[src/rtl/hwpe_stream_package.sv]
// Shared HWPE-Stream control types for the serializer/deserializer pair.
package hwpe_stream_package;

  localparam int unsigned SERDES_FIELD_W = 10;

  typedef struct packed {
    logic [SERDES_FIELD_W-1:0] first_stream;
    logic                      clear_serdes_state;
    logic [SERDES_FIELD_W-1:0] nb_contig_m1;
  } ctrl_serdes_t;

endpackage

[src/rtl/hwpe_stream_deserialize_slot.sv]
// One-entry output buffer: holds a packet until the consumer takes it.
module hwpe_stream_deserialize_slot #(
  parameter int unsigned DATA_WIDTH = 32,
  parameter int unsigned STRB_WIDTH = DATA_WIDTH/8
) (
  input  logic                  clk_i,
  input  logic                  clr,
  input  logic                  load,
  input  logic [DATA_WIDTH-1:0] load_data,
  input  logic [STRB_WIDTH-1:0] load_strb,
  input  logic                  pop_ready,
  output logic [DATA_WIDTH-1:0] pop_data,
  output logic [STRB_WIDTH-1:0] pop_strb,
  output logic                  pop_valid,
  output logic                  free
);

  logic                  full_q;
  logic [DATA_WIDTH-1:0] data_q;
  logic [STRB_WIDTH-1:0] strb_q;

  // Load wins over pop so a same-cycle pop+load keeps the slot full with new data;
  // a full unpopped slot is never overwritten because the top only loads when free.
  always_ff @(posedge clk_i) begin
    if (clr) begin
      full_q <= 1'b0;
      data_q <= '0;
      strb_q <= '0;
    end else if (load) begin
      full_q <= 1'b1;
      data_q <= load_data;
      strb_q <= load_strb;
    end else if (pop_ready) begin
      full_q <= 1'b0;
    end
  end

  assign free      = ~full_q | pop_ready;
  assign pop_valid = full_q;
  assign pop_data  = data_q;
  assign pop_strb  = strb_q;

endmodule

[src/rtl/hwpe_stream_deserialize.sv]
// Round-robin deserializer: spreads one input stream over NB_OUT_STREAMS outputs,
// nb_contig_m1+1 contiguous packets per output before moving to the next.
module hwpe_stream_deserialize
  import hwpe_stream_package::*;
#(
  parameter int unsigned NB_OUT_STREAMS = 2,
  parameter int unsigned CONTIG_LIMIT   = 1024,
  parameter int unsigned DATA_WIDTH     = 32,
  parameter int unsigned STRB_WIDTH     = DATA_WIDTH/8
) (
  input  logic                                     clk_i,
  input  logic                                     rst_i,
  input  logic                                     clear_i,
  input  ctrl_serdes_t                             ctrl_i,
  input  logic [DATA_WIDTH-1:0]                    push_data,
  input  logic [STRB_WIDTH-1:0]                    push_strb,
  input  logic                                     push_valid,
  output logic                                     push_ready,
  output logic [NB_OUT_STREAMS-1:0][DATA_WIDTH-1:0] pop_data,
  output logic [NB_OUT_STREAMS-1:0][STRB_WIDTH-1:0] pop_strb,
  output logic [NB_OUT_STREAMS-1:0]                 pop_valid,
  input  logic [NB_OUT_STREAMS-1:0]                 pop_ready
);

  localparam int unsigned CONTIG_W = $clog2(CONTIG_LIMIT);
  localparam int unsigned STREAM_W = $clog2(NB_OUT_STREAMS);

  logic                      clr;
  logic                      accept;
  logic [NB_OUT_STREAMS-1:0] free;
  logic [NB_OUT_STREAMS-1:0] load;
  logic [STREAM_W-1:0]       stream_cnt_q;
  logic [CONTIG_W-1:0]       contig_cnt_q;
  logic [CONTIG_W-1:0]       nb_m1;
  logic                      first_ok;

  assign clr      = rst_i | clear_i;
  assign nb_m1    = CONTIG_W'(ctrl_i.nb_contig_m1);
  assign first_ok = ctrl_i.first_stream < SERDES_FIELD_W'(NB_OUT_STREAMS);

  // Ready only reflects the targeted slot; it never looks at push_valid.
  assign push_ready = free[stream_cnt_q] & ~ctrl_i.clear_serdes_state & ~clr;
  assign accept     = push_valid & push_ready;

  // Group/stream counters; a state clear overrides any accept in the same cycle.
  // Using '<' means a shrunken nb_contig_m1 below the current count closes the group.
  always_ff @(posedge clk_i) begin
    if (clr) begin
      stream_cnt_q <= '0;
      contig_cnt_q <= '0;
    end else if (ctrl_i.clear_serdes_state) begin
      stream_cnt_q <= first_ok ? STREAM_W'(ctrl_i.first_stream) : '0;
      contig_cnt_q <= '0;
    end else if (accept) begin
      if (contig_cnt_q < nb_m1) begin
        contig_cnt_q <= contig_cnt_q + CONTIG_W'(1);
      end else begin
        contig_cnt_q <= '0;
        stream_cnt_q <= (stream_cnt_q == STREAM_W'(NB_OUT_STREAMS-1)) ? '0
                      : stream_cnt_q + STREAM_W'(1);
      end
    end
  end

  for (genvar i = 0; i < NB_OUT_STREAMS; i++) begin : g_slot
    assign load[i] = accept & (stream_cnt_q == STREAM_W'(i));

    hwpe_stream_deserialize_slot #(
      .DATA_WIDTH (DATA_WIDTH),
      .STRB_WIDTH (STRB_WIDTH)
    ) i_slot (
      .clk_i     (clk_i),
      .clr       (clr),
      .load      (load[i]),
      .load_data (push_data),
      .load_strb (push_strb),
      .pop_ready (pop_ready[i]),
      .pop_data  (pop_data[i]),
      .pop_strb  (pop_strb[i]),
      .pop_valid (pop_valid[i]),
      .free      (free[i])
    );
  end

endmodule

[config.mk]
export PLATFORM = ihp-sg13g2
export DESIGN_NAME = hwpe_stream_deserialize
export DESIGN_NICKNAME = d
export VERILOG_FILES = /design/src/rtl/hwpe_stream_package.sv /design/src/rtl/hwpe_stream_deserialize_slot.sv /design/src/rtl/hwpe_stream_deserialize.sv
export SDC_FILE = /design/constraint.sdc
export NUM_CORES = 1
export LEC_CHECK = 0
export ABC_AREA = 1
export BUFFER_PORTS_ARGS = -buffer_cell sg13g2_buf_1
export CORE_MARGIN = 24
export CORE_UTILIZATION = 51
export CTS_CLUSTER_SIZE = 4
export DETAILED_ROUTE_END_ITERATION = 7
export PLACE_DENSITY = 0.81
export RECOVER_POWER = 100
export REMOVE_ABC_BUFFERS = 1
export SYNTH_ARGS = -nofsm -noshare
export SYNTH_HDL_FRONTEND = slang
export SYNTH_SLANG_ARGS = --single-unit
[constraint.sdc]
create_clock -name clk_i -period 1.6 [get_ports clk_i]
set_input_delay 0.08 -clock clk_i [delete_from_list [all_inputs] [get_ports clk_i]]
set_output_delay 0.08 -clock clk_i [all_outputs]
set_load 0.02 [all_outputs]
After elaboration in Yosys (flattened, before gate mapping)
Index checks and enable logic that the tools add are counted.
- register bits after elaboration: 85
- input bits: 63
- output and inout bits: 75
- word-level logic and storage cells: 44
- $add $sub $neg: 2
- order comparisons: 3
- eq/ne operators: 1
- muxes and demuxes: 12
- bitwise gates (word level): 13
- reduce and logical (&&, ||, !) cells: 5
- operators by type and width (cell ; number):
    two-way mux 1 bit ; 11
    adder 10 x 1 -> 10 bit, second input constant ; 1
    less-than comparator 10 bit ; 1
    less-than comparator 10 x 2 -> 1 bit, second input constant ; 1
    two-way mux 10 bit ; 1
    nonzero test 2 bit ; 3
    bitwise AND 1 bit ; 5
    inverter 1 bit ; 5
    bitwise OR 1 bit ; 3
    less-than comparator 1 x 2 -> 1 bit, second input constant ; 1
    != test 2 bit, second input constant ; 1
    AND reduction 2 bit ; 1
    OR reduction 2 bit ; 1
    adder 1 bit, second input constant ; 1

Depth between registers and ports, before layout
Gate-level depths: netlist (run 1).
- depth in word-level cells: 9
- gate-level depth with buffers: 15
- depth with buffers taken out: 15

Modules after synthesis
A second synthesis (run 1) with hierarchy kept.
- cells, all modules: 435
- area, all modules: 8168.3 sq um
- modules (own cells, without submodules) (module ; times used ; cells an instance ; area each (sq um) ; sequential area each (sq um)):
    hwpe_stream_deserialize_slot ; 2 ; 161 ; 3371.2 ; 1812.6
    hwpe_stream_deserialize ; 1 ; 113 ; 1426.0 ; 538.9

Worst setup path before layout (run 1)
No wires, ideal clock.
- path kind: input-to-reg
- start point: input port rst_i
- end point: register contig_cnt_q[6]
- library setup time: 136 ps
- arrival: 1034 ps
- required time: 1464 ps
- setup slack: 430 ps
- stages on the path: 13
- buffers on the path: 1
- path through: or2_1 > buf_2 > nor2_2 > o21ai_1 > a21oi_2 > nand2_2 > nor2_2 > nand2_2 > nor2_2 > nand2_2 > inv_1 > nor2_1 > nor3_1
- word-level cells in the longest chain between the ends: 4
- elaborated cells between the ends (all ways): 5
- those cells by class: 4 x bitwise; 1 x reduce/logical
- RTL lines (element ; RTL line ; source):
    from (decl) ; hwpe_stream_deserialize.sv:12 ; input logic rst_i,
    bitwise OR 1 bit ; hwpe_stream_deserialize.sv:37 ; assign clr = rst_i | clear_i;
    inverter 1 bit ; hwpe_stream_deserialize.sv:42 ; assign push_ready = free[stream_cnt_q] & ~ctrl_i.clear_serdes_state & ~clr;
    bitwise AND 1 bit ; hwpe_stream_deserialize.sv:42 ;
    via push_ready ; hwpe_stream_deserialize.sv:18 ; output logic push_ready,
    bitwise AND 1 bit ; hwpe_stream_deserialize.sv:43 ; assign accept = push_valid & push_ready;
    to (signal assigned) ; hwpe_stream_deserialize.sv:56 ; contig_cnt_q <= contig_cnt_q + CONTIG_W'(1);
    to (decl) ; hwpe_stream_deserialize.sv:33 ; logic [CONTIG_W-1:0] contig_cnt_q;
The timed path passes the listed nets, and every way through them passes these cells.
A chain may end at the register's enable or synchronous reset.

Final worst setup path (run 1)
- start point: register stream_cnt_q
- end point: register g_slot[1].i_slot.full_q
- word-level cells in the longest chain between the ends: 7
- elaborated cells between the ends (all ways): 8
- those cells by class: 3 x mux; 4 x bitwise; 1 x reduce/logical
- RTL lines (element ; RTL line ; source):
    from (decl) ; hwpe_stream_deserialize.sv:32 ; logic [STREAM_W-1:0] stream_cnt_q;
    from (signal assigned) ; hwpe_stream_deserialize.sv:52 ; stream_cnt_q <= first_ok ? STREAM_W'(ctrl_i.first_stream) : '0;
    from (signal assigned) ; hwpe_stream_deserialize.sv:59 ; stream_cnt_q <= (stream_cnt_q == STREAM_W'(NB_OUT_STREAMS-1)) ? '0
    two-way mux 1 bit (implied by the code) (2 in series) ; hwpe_stream_deserialize.sv:42 ;
    bitwise AND 1 bit (2 in series) ; hwpe_stream_deserialize.sv:42 ;
    bitwise AND 1 bit ; hwpe_stream_deserialize.sv:43 ;
    bitwise AND 1 bit (*) ; hwpe_stream_deserialize.sv:66 ; assign load[i] = accept & (stream_cnt_q == STREAM_W'(i));
    two-way mux 1 bit / nonzero test 2 bit (equally long branches) ; n/a ;
    to (signal assigned) ; hwpe_stream_deserialize_slot.sv:26 ; full_q <= 1'b0;
    to (signal assigned) ; hwpe_stream_deserialize_slot.sv:30 ; full_q <= 1'b1;
    to (signal assigned) ; hwpe_stream_deserialize_slot.sv:34 ; full_q <= 1'b0;
    to (decl) ; hwpe_stream_deserialize_slot.sv:18 ; logic full_q;
Mark *: on every way between the ends. The rest lies on a longest branch, timed or not. The select of a mux whose other input is x is not followed.

==> results of run 1 <==
-- sequential cells by signal, indices dropped and copies added (netlist names) --
register	count
g_slot.i_slot.pop_data	64
contig_cnt_q	10
g_slot.i_slot.pop_strb	8
g_slot.i_slot.pop_valid	2
stream_cnt_q	1
-- Yosys cell counts --
cell      count  area (um2)
a22oi_1       4       43.39
or2_1         1       9.072
nor3_1       12       108.9
nand3_1       3       27.22
o21ai_1      74       671.3
buf_2        12       108.9
nor4_1        2       21.77
nand4_1       1       10.89
buf_1         9       65.32
nand2_1      21       152.4
nand2_2       3       32.66
tiehi         1       7.258
xnor2_1       1       14.52
dfrbpq_1     85        4164
nor2_1       19       137.9
inv_1        91       495.3
nand2b_1      3       27.22
or4_1         1       14.52
a21oi_2       1       14.52
nor2b_1       4       36.29
a21oi_1      75       680.4
and3_1        1       12.70
buf_4         5       72.58
nor2_2        4       43.55
-- repair_timing --
| action | in CTS | in global routing |
|---|---|---|
| resized for setup | 0 | 3 |
| hold buffers | 41 | 0 |
| hold endpoints to repair | 76 | 0 |
| setup endpoints to repair | 0 | 1 |
-- power breakdown --
| group | internal, W | switching [W] |
|---|---|---|
| logic | 0.000111 | 0.000129 |
| registers | 0.00289 | 0.00000553 |
| clock network | 0.000775 | 0.000558 |
| total | 0.00378 | 0.000692 |
-- worst min path at each step --
stage,startpoint,to,depth (start not counted)
2_1_floorplan,push_data[0],g_slot[0].i_slot.pop_data[0]$_SDFFE_PP0P_,2
3_3_place_gp,push_data[28],g_slot[0].i_slot.pop_data[28]$_SDFFE_PP0P_,3
3_5_place_dp,push_data[12],g_slot[0].i_slot.pop_data[12]$_SDFFE_PP0P_,3
4_1_cts,ctrl_i[14],stream_cnt_q$_SDFFE_PP0P_,5
5_1_grt,ctrl_i[14],stream_cnt_q$_SDFFE_PP0P_,5
6_report,ctrl_i[14],stream_cnt_q$_SDFFE_PP0P_,5
-- per-layer routing --
metal | GRT usage (%) | wire (um)
Metal5 | 0 | 0
Metal4 | 0.5736 | 641
Metal3 | 12.55 | 6850
Metal2 | 23.06 | 9515
-- cell usage in the layout, fill, tap and decap left out, types with 3 or more instances in the layout --
cell and n:
nand2_1 21, inv_1 101, buf_1 174, a22oi_1 4, nor2b_1 4, nand3_1 3
nor3_1 12, dlygate4sd3_1 41, nor2_1 19, o21ai_1 74, a21oi_1 75, tiehi 85
dfrbpq_1 85, nand2_2 3, nand2b_1 3, buf_8 18, nor2_2 4
-- critical path, stage by stage (launching register included) --
cell and delay (ns):
dfrbpq_1 0.19, inv_1 0.08, o21ai_1 0.09, a21oi_2 0.08
nand2_2 0.10, inv_2 0.06, nand2_1 0.07, buf_2 0.13
buf_4 0.11, a21oi_1 0.06, dlygate4sd3_1 0.37
-- cell type report --
type,instances,area [um2]
tie,85,616.9
clock buffer,17,391.9
sequential,85,4164
clock inverter,11,59.88
multi-input combinational,230,2059
timing repair buffer,220,2012
fill,604,3426
inverter,91,497.1
-- cells by family after synthesis --
logic type                Yosys count  synth area share [%]
AOI/OAI and AO/OA                 154                 20.22
DFF                                85                 59.72
and+or+nand+nor                    75                 9.108
other                               1                0.1041
buffers and inverters             117                 10.64
xor gates and xnor gates            1                0.2082
-- metrics by stage --
stage	setup TNS [ns]	instances	util (%)
2_1_floorplan	-49.29	491	-
3_3_place_gp	0	670	65.64
3_5_place_dp	0	670	65.64
4_1_cts	0	739	74.12
5_1_grt	0	739	74.10
6_report	0	739	74.10
==> results.cfg, run 1 <==
[outcome]
status = complete, but fails checks
violations = max-fanout violations

[sta]
rsz0062_at_grt = false
worst_pin_slew_ns = 0.2391
finalSetupViolCount = 0
fmax_ghz = 0.6891
layout_min_cycle_time_ns = 1.451
drv_fanout = 1
report.final.hold_viol_count = 0
clock_skew_ns = 0.005858
final_max_slew_viol_count = 0
period_share_pct = 90.70
whs_ns = 0.06017
layout_setup_ws_ns = 0.1487
slew_headroom_pct = 90.47

[routing]
routed_wl_mm = 17.01
vias_per_cell = 4.982
drc = 0
vias = 3682
drtPass1Iterations = 4
drt_iter0_drc = 245
ant_nets = 0
routedWlPerCell_um = 23.01

[floorplan]
die_w_um = 164.9
initial_core_util_pct = 52.72
tap-cell-count = 0
pin_count = 138
die_h_um = 164.9
dieArea_um2 = 27200
rows = 30
coreArea_um2 = 13230

[clock_network]
clock_path_buffers = 2
clk_latency_ns = 0.34
cts.clk_slew.worst_paths_ns = 0.03
h-tree-depth = 4
cts_tree = done
cts_buffers = 17
cts.root.buffer_cell = buf_4
cts.sinks = 85
cts_setup_buffers = 0

[worst_setup_path]
start_kind = register
reg2regPathDepth = 10
r2r-end = g_slot[1].i_slot.pop_valid$_SDFFE_PP0P_
worstPathMaxFanout = 8
worstPathArrival_ns = 1.67
rrSetupSlack_ns = 0.15
r2r-start = stream_cnt_q$_SDFFE_PP0P_
crit_start = stream_cnt_q$_SDFFE_PP0P_
required_ns = 1.82
crit_end = g_slot[1].i_slot.pop_valid$_SDFFE_PP0P_
end_kind = register
path_class = reg2reg

[synthesis]
ys_seq_area_share_pct = 59.72
syn-instance-count = 433
ys_ff_latch = 85
synth_area_um2 = 6973
yosysWarnings = 1
synth_cell_types = 24
synth.avg_cell_area_um2 = 16.10

[global_route]
grt_pass1_vias = 3818
antenna_found_initial = 0
grt_max_degree = 17
grt_overflow = 0
grt_pass1_wl_mm = 25.89
track_usage_pct = 8.727

[placement]
dp_worst_setup_slack_ns = 0.1706
hpwl_mm = 12.97
portBuffers = 137
routabilityCongestion = 0.5729
place_area_um2 = 8682

[finish]
syn_to_final_growth_pct = 40.57
drive_above_1_share_pct = 4.195
antennaDiodeCount = 0
finalInstanceArea_um2 = 9801
fin_nets = 793

[worst_hold_path]
hp-class = in2reg

[power_and_ir_drop]
peakVddDrop_uv = 4331
p_leak_nw = 270.3
pwr_density_cell_nw_per_um2 = 455.9
power_w = 0.004468

[run]
drv_cap = 0
No activity file was read; power rests on OpenSTA's default activity.
==> run 2: changes to the inputs <==
==> constraint.sdc (replaced) <==
create_clock -name clk_i -period 1.6 [get_ports clk_i]
set_input_delay 0.32 -clock clk_i [delete_from_list [all_inputs] [get_ports clk_i]]
set_output_delay 0.32 -clock clk_i [all_outputs]
set_load 0.02 [all_outputs]
==> results.cfg, run 2 (synthesized netlist as in run 1, its figures left out) <==
[outcome]
status = complete, but fails checks
violations = max-fanout violations

[floorplan]
die_h_um = 164.9
tap-cell-count = 0
rows = 30
die_w_um = 164.9
pin_count = 138
dieArea_um2 = 27200
initial_core_util_pct = 52.72
coreArea_um2 = 13230

[worst_setup_path]
rrSetupSlack_ns = 0.24
worstPathArrival_ns = 1.56
end_kind = register
max_stage_delay_ns = 0.22
slowest_stage = dfrbpq_1
path_cells = nor2_1 -> nor2_1 -> nor2_1 -> nand2_1 -> nand2_1 -> nand2_1 -> nand2_1 -> nand2_1 -> nand2_1 -> nand2_1 -> nand2_1 -> nand2_2 -> buf_1 -> nor3_1
worstPathMaxFanout = 8
path_class = reg2reg
crit_family = simple AND/OR/NAND/NOR gates
start_kind = register
required_ns = 1.80
path_buf_inv = 1
crit_path_frequent_cell = nand2_1

[power_and_ir_drop]
pwr_density_cell_nw_per_um2 = 482.4
p_leak_nw = 295.4
peakVddDrop_uv = 8598
power_w = 0.004396

[finish]
syn_to_final_growth_pct = 30.71
layout_common_cells = buf_1 (175), inv_1 (102), dfrbpq_1 (85), tiehi (85), a21oi_1 (76)
multi_input_area_um2 = 2054
antennaDiodeCount = 0
fin_nets = 751
finalInstanceArea_um2 = 9114
largest_register_ffs = 64
mostFrequentLayoutCell = buf_1
drive_above_1_share_pct = 3.874
fin_cells = 697
seqCellArea_um2 = 4164
fillers = 667

[global_route]
grt_pass1_vias = 3523
track_usage_pct = 7.755
antenna_found_initial = 0
grt_overflow = 0
grt_pass1_wl_mm = 23.34
grt_max_degree = 17

[placement]
dp_worst_setup_slack_ns = 0.009483
hpwl_mm = 12.99
placed_cells = 669
portBuffers = 137
place_area_um2 = 8675
routabilityCongestion = 0.5868

[clock_network]
clock_path_buffers = 2
cts.repair.resized = 0
cts_buffers = 17
cts.clk_slew.worst_paths_ns = 0.03
cts.root.buffer_cell = buf_4
cts.sinks = 85
cts_setup_buffers = 0
cts_hold_buffers = 0
cts_tree = done
h-tree-depth = 4
clk_latency_ns = 0.33

[sta]
clock_skew_ns = 0.003783
layout_setup_ws_ns = 0.2396
final_max_slew_viol_count = 0
slew_headroom_pct = 91.35
fmax_ghz = 0.7351
drv_fanout = 1
rsz0062_at_grt = false
finalSetupViolCount = 0
worst_pin_slew_ns = 0.2169
report.final.hold_viol_count = 0
setup_tns_ns = 0
period_share_pct = 85.02
layout_min_cycle_time_ns = 1.360

[routing]
routed_wl_mm = 15.43
maxUsedRoutingLayer = Metal4
routedLengthmetal2_mm = 8.639
drtPass1Iterations = 5
routedWlPerCell_um = 22.13
ant_nets = 0
wl_metal4_um = 272
vias = 3435
drc = 0
routed-wl-metal3_mm = 6.515
vias_per_cell = 4.928
drt_iter0_drc = 183

[worst_hold_path]
hp-class = in2reg

[run]
drv_cap = 0
[run 2: cell count changes in the layout (fill, tap and decap cells not counted)]
| cell | delta |
|---|---|
| dlygate4sd3_1 | -41 |
| buf_2 | -2 |
| a21oi_1 | +1 |
| a21oi_2 | -1 |
| buf_1 | +1 |
| inv_1 | +1 |
| inv_2 | -1 |
| nand2_1 | -1 |
| nand2_2 | +1 |
| nor2_1 | +1 |
| nor2_2 | -1 |
[run 2: tightest hold or removal path, stage by stage]
cell	delay, ns
buf_1	0.06
inv_1	0.03
a21oi_1	0.05
[run 2: power by group]
part	total [W]	switching, W	internal (W)
Sequential	0.00290	0.00000507	0.00289
Clock	0.00132	0.000547	0.000773
Combinational	0.000179	0.000119	0.0000597
Total	0.00440	0.000671	0.00372
[run 2: layer usage]
metal	vias up	track usage (%)
Metal1	1895	-
Metal5	-	0
Metal4	0	0
Metal3	47	11.95
Metal2	1493	19.98
[run 2: area by class of cell]
cell class              instances  area share (%)
repair buffers                178           14.61
tie cells                      85           6.769
multi-input cells             230           22.54
clock inverters                11          0.6570
inverters                      91           5.435
clock buffers                  17           4.300
flip-flops and latches         85           45.69
[run 2: through the flow]
step / util (%) / hold WS, ns
2_1_floorplan: - / 0.2865
3_3_place_gp: 65.58 / 0.2725
3_5_place_dp: 65.58 / 0.2767
4_1_cts: 69.00 / 0.1522
5_1_grt: 68.90 / 0.1483
6_report: 68.90 / 0.1631
[run 2: worst paths after layout]
check | cells past startpoint | start | end
setup / recovery | 14 | contig_cnt_q[3]$_SDFFE_PP0P_ | contig_cnt_q[0]$_SDFFE_PP0P_
hold / removal | 3 | push_data[5] | g_slot[0].i_slot.pop_data[5]$_SDFFE_PP0P_
setup reg to reg | 14 | contig_cnt_q[3]$_SDFFE_PP0P_ | contig_cnt_q[0]$_SDFFE_PP0P_
hold reg to reg | 2 | g_slot[1].i_slot.pop_data[15]$_SDFFE_PP0P_ | g_slot[1].i_slot.pop_data[15]$_SDFFE_PP0P_
==> run 3: changes to the inputs <==
==> constraint.sdc (replaced) <==
create_clock -name clk_i -period 1.4 [get_ports clk_i]
set_input_delay 0.28 -clock clk_i [delete_from_list [all_inputs] [get_ports clk_i]]
set_output_delay 0.28 -clock clk_i [all_outputs]
set_load 0.02 [all_outputs]
==> results.cfg, run 3 (synthesized netlist as in run 1, its figures left out) <==
[global_route]
grt_max_degree = 17
track_usage_pct = 8.121
grt_pass1_vias = 3519
antenna_found_initial = 0
grt_pass1_wl_mm = 24.16
grt_overflow = 0

[routing]
drc = 0
routedWlPerCell_um = 23.01
vias = 3452
drt_iter0_drc = 181
drtPass1Iterations = 4
ant_nets = 0
routed_wl_mm = 16.18
vias_per_cell = 4.910

[sta]
final_max_slew_viol_count = 0
drv_fanout = 1
report.final.hold_viol_count = 0
setup_tns_ns = 0
clock_skew_ns = 0.004279
fmax_ghz = 0.7922
worst_pin_slew_ns = 0.2258
layout_min_cycle_time_ns = 1.262
rsz0062_at_grt = false
finalSetupViolCount = 0
slew_headroom_pct = 90.99
whs_ns = 0.1229
period_share_pct = 90.17

[power_and_ir_drop]
pwr_density_cell_nw_per_um2 = 542.3
peakVddDrop_uv = 5569
p_leak_nw = 293.2

[finish]
fin_cells = 703
layout_common_cells = buf_1 (161), inv_1 (102), dfrbpq_1 (85), tiehi (85), a21oi_1 (75)
seqCellArea_um2 = 4164
antennaDiodeCount = 0
mostFrequentLayoutCell = buf_1
drive_above_1_share_pct = 7.112
syn_to_final_growth_pct = 33.88
multi_input_area_um2 = 2067
fillers = 632
fin_nets = 757
largest_register_ffs = 64

[worst_setup_path]
end_kind = register
path_class = reg2reg
r2r-end = contig_cnt_q[4]$_SDFFE_PP0P_
r2r-start = contig_cnt_q[3]$_SDFFE_PP0P_
crit_family = simple AND/OR/NAND/NOR gates
required_ns = 1.59
start_kind = register
worstPathArrival_ns = 1.46
rrSetupSlack_ns = 0.14
slowest_stage = dfrbpq_1
crit_path_frequent_cell = nand2_1
reg2regPathDepth = 14
worstPathMaxFanout = 7
path_buf_inv = 1
path_cells = nor2_2 -> nor2_1 -> nor2_1 -> nand2_1 -> nand2_1 -> nand2_1 -> nand2_1 -> nand2_1 -> nand2_1 -> nand2_1 -> nand2_1 -> nand2_2 -> buf_4 -> nor3_1
max_stage_delay_ns = 0.22

[run]
drv_cap = 0

[floorplan]
tap-cell-count = 0
initial_core_util_pct = 52.72
dieArea_um2 = 27200
die_w_um = 164.9
pin_count = 138
die_h_um = 164.9
coreArea_um2 = 13230
rows = 30

[worst_hold_path]
hp-class = in2reg
holdPathEnd = g_slot[0].i_slot.pop_data[4]$_SDFFE_PP0P_
whs_path_depth = 3
hold_start = push_data[4]

[placement]
routabilityCongestion = 0.5764
placed_cells = 675
portBuffers = 137
hpwl_mm = 13.50

[clock_network]
cts_buffers = 17
cts_hold_buffers = 0
cts.root.buffer_cell = buf_4
h-tree-depth = 4
cts_tree = done
clock_path_buffers = 2
clk_latency_ns = 0.33
cts.sinks = 85
cts.clk_slew.worst_paths_ns = 0.04

[outcome]
violations = max-fanout violations
status = complete, but fails checks
## run 3: changes by cell type in the layout (fill, tap and decap cells not counted)
cell     before  now
nor2_1       20   18
buf_1       175  161
buf_2         0    8
a21oi_2       0    1
buf_8        18   25
nor2_2        3    5
buf_4         2    7
a21oi_1      76   75
## run 3: worst max path at each step
| stage | endpoint | cells after the start | startpoint | slack (ns) |
|---|---|---|---|---|
| finish | contig_cnt_q[4]$_SDFFE_PP0P_ | 14 | contig_cnt_q[3]$_SDFFE_PP0P_ | 0.14 |
| global route | g_slot[0].i_slot.pop_data[6]$_SDFFE_PP0P_ | 10 | stream_cnt_q$_SDFFE_PP0P_ | 0.01 |
| CTS | contig_cnt_q[4]$_SDFFE_PP0P_ | 14 | contig_cnt_q[3]$_SDFFE_PP0P_ | 0.02 |
| detailed placement | contig_cnt_q[4]$_SDFFE_PP0P_ | 16 | ctrl_i[3] | -0.09 |
| global placement | g_slot[0].i_slot.pop_data[31]$_SDFFE_PP0P_ | 12 | rst_i | -0.03 |
| floorplan | g_slot[0].i_slot.pop_data[0]$_SDFFE_PP0P_ | 7 | rst_i | -1.23 |
## run 3: report_power, final
part | total (W) | internal (W) | switching [W]
clock network | 0.00153 | 0.000885 | 0.000646
logic | 0.000222 | 0.0000817 | 0.000140
registers | 0.00331 | 0.00330 | 0.00000607
## run 3: worst register-to-register path: stages, from the launching register on
cell and delay [ns]:
dfrbpq_1 0.22, nor2_2 0.10, nor2_1 0.05, nor2_1 0.07
nand2_1 0.06, nand2_1 0.04, nand2_1 0.04, nand2_1 0.03
nand2_1 0.05, nand2_1 0.04, nand2_1 0.07, nand2_1 0.07
nand2_2 0.09, buf_4 0.11, nor3_1 0.09
## run 3: stage by stage
step | setup slack, ns | util, % | power (W) | cell area [um2]
floorplan | -1.229 | - | 0.003450 | 7336
global placement | -0.03116 | 67.22 | 0.003552 | 8891
detailed placement | -0.09360 | 67.22 | 0.003560 | 8891
CTS | 0.01997 | 70.63 | 0.005079 | 9342
global route | 0.01280 | 70.58 | 0.005204 | 9335
finish | 0.1376 | 70.58 | 0.005063 | 9335
## run 3: metal layers
metal	vias up	global-route usage, %	wire [um]
Metal5	-	0	0
Metal4	0	0	280
Metal3	60	11.37	6460
Metal2	1491	22.41	9435
Metal1	1901	-	-
## run 3: what timing repair did
| action | 4_1_cts | 5_1_grt |
|---|---|---|
| endpoints found under the setup margin | 0 | 7 |
| setup buffers | 0 | 0 |
| gates resized for setup | 0 | 2 |
## run 3: cell type report
| cell class | instances | area share, % |
|---|---|---|
| Clock buffer | 17 | 4.198 |
| Clock inverter | 11 | 0.6414 |
| Inverter | 91 | 5.306 |
| Multi-Input combinational cell | 230 | 22.14 |
| Sequential cell | 85 | 44.61 |
| Tie cell | 85 | 6.608 |
| Timing Repair Buffer | 184 | 16.50 |
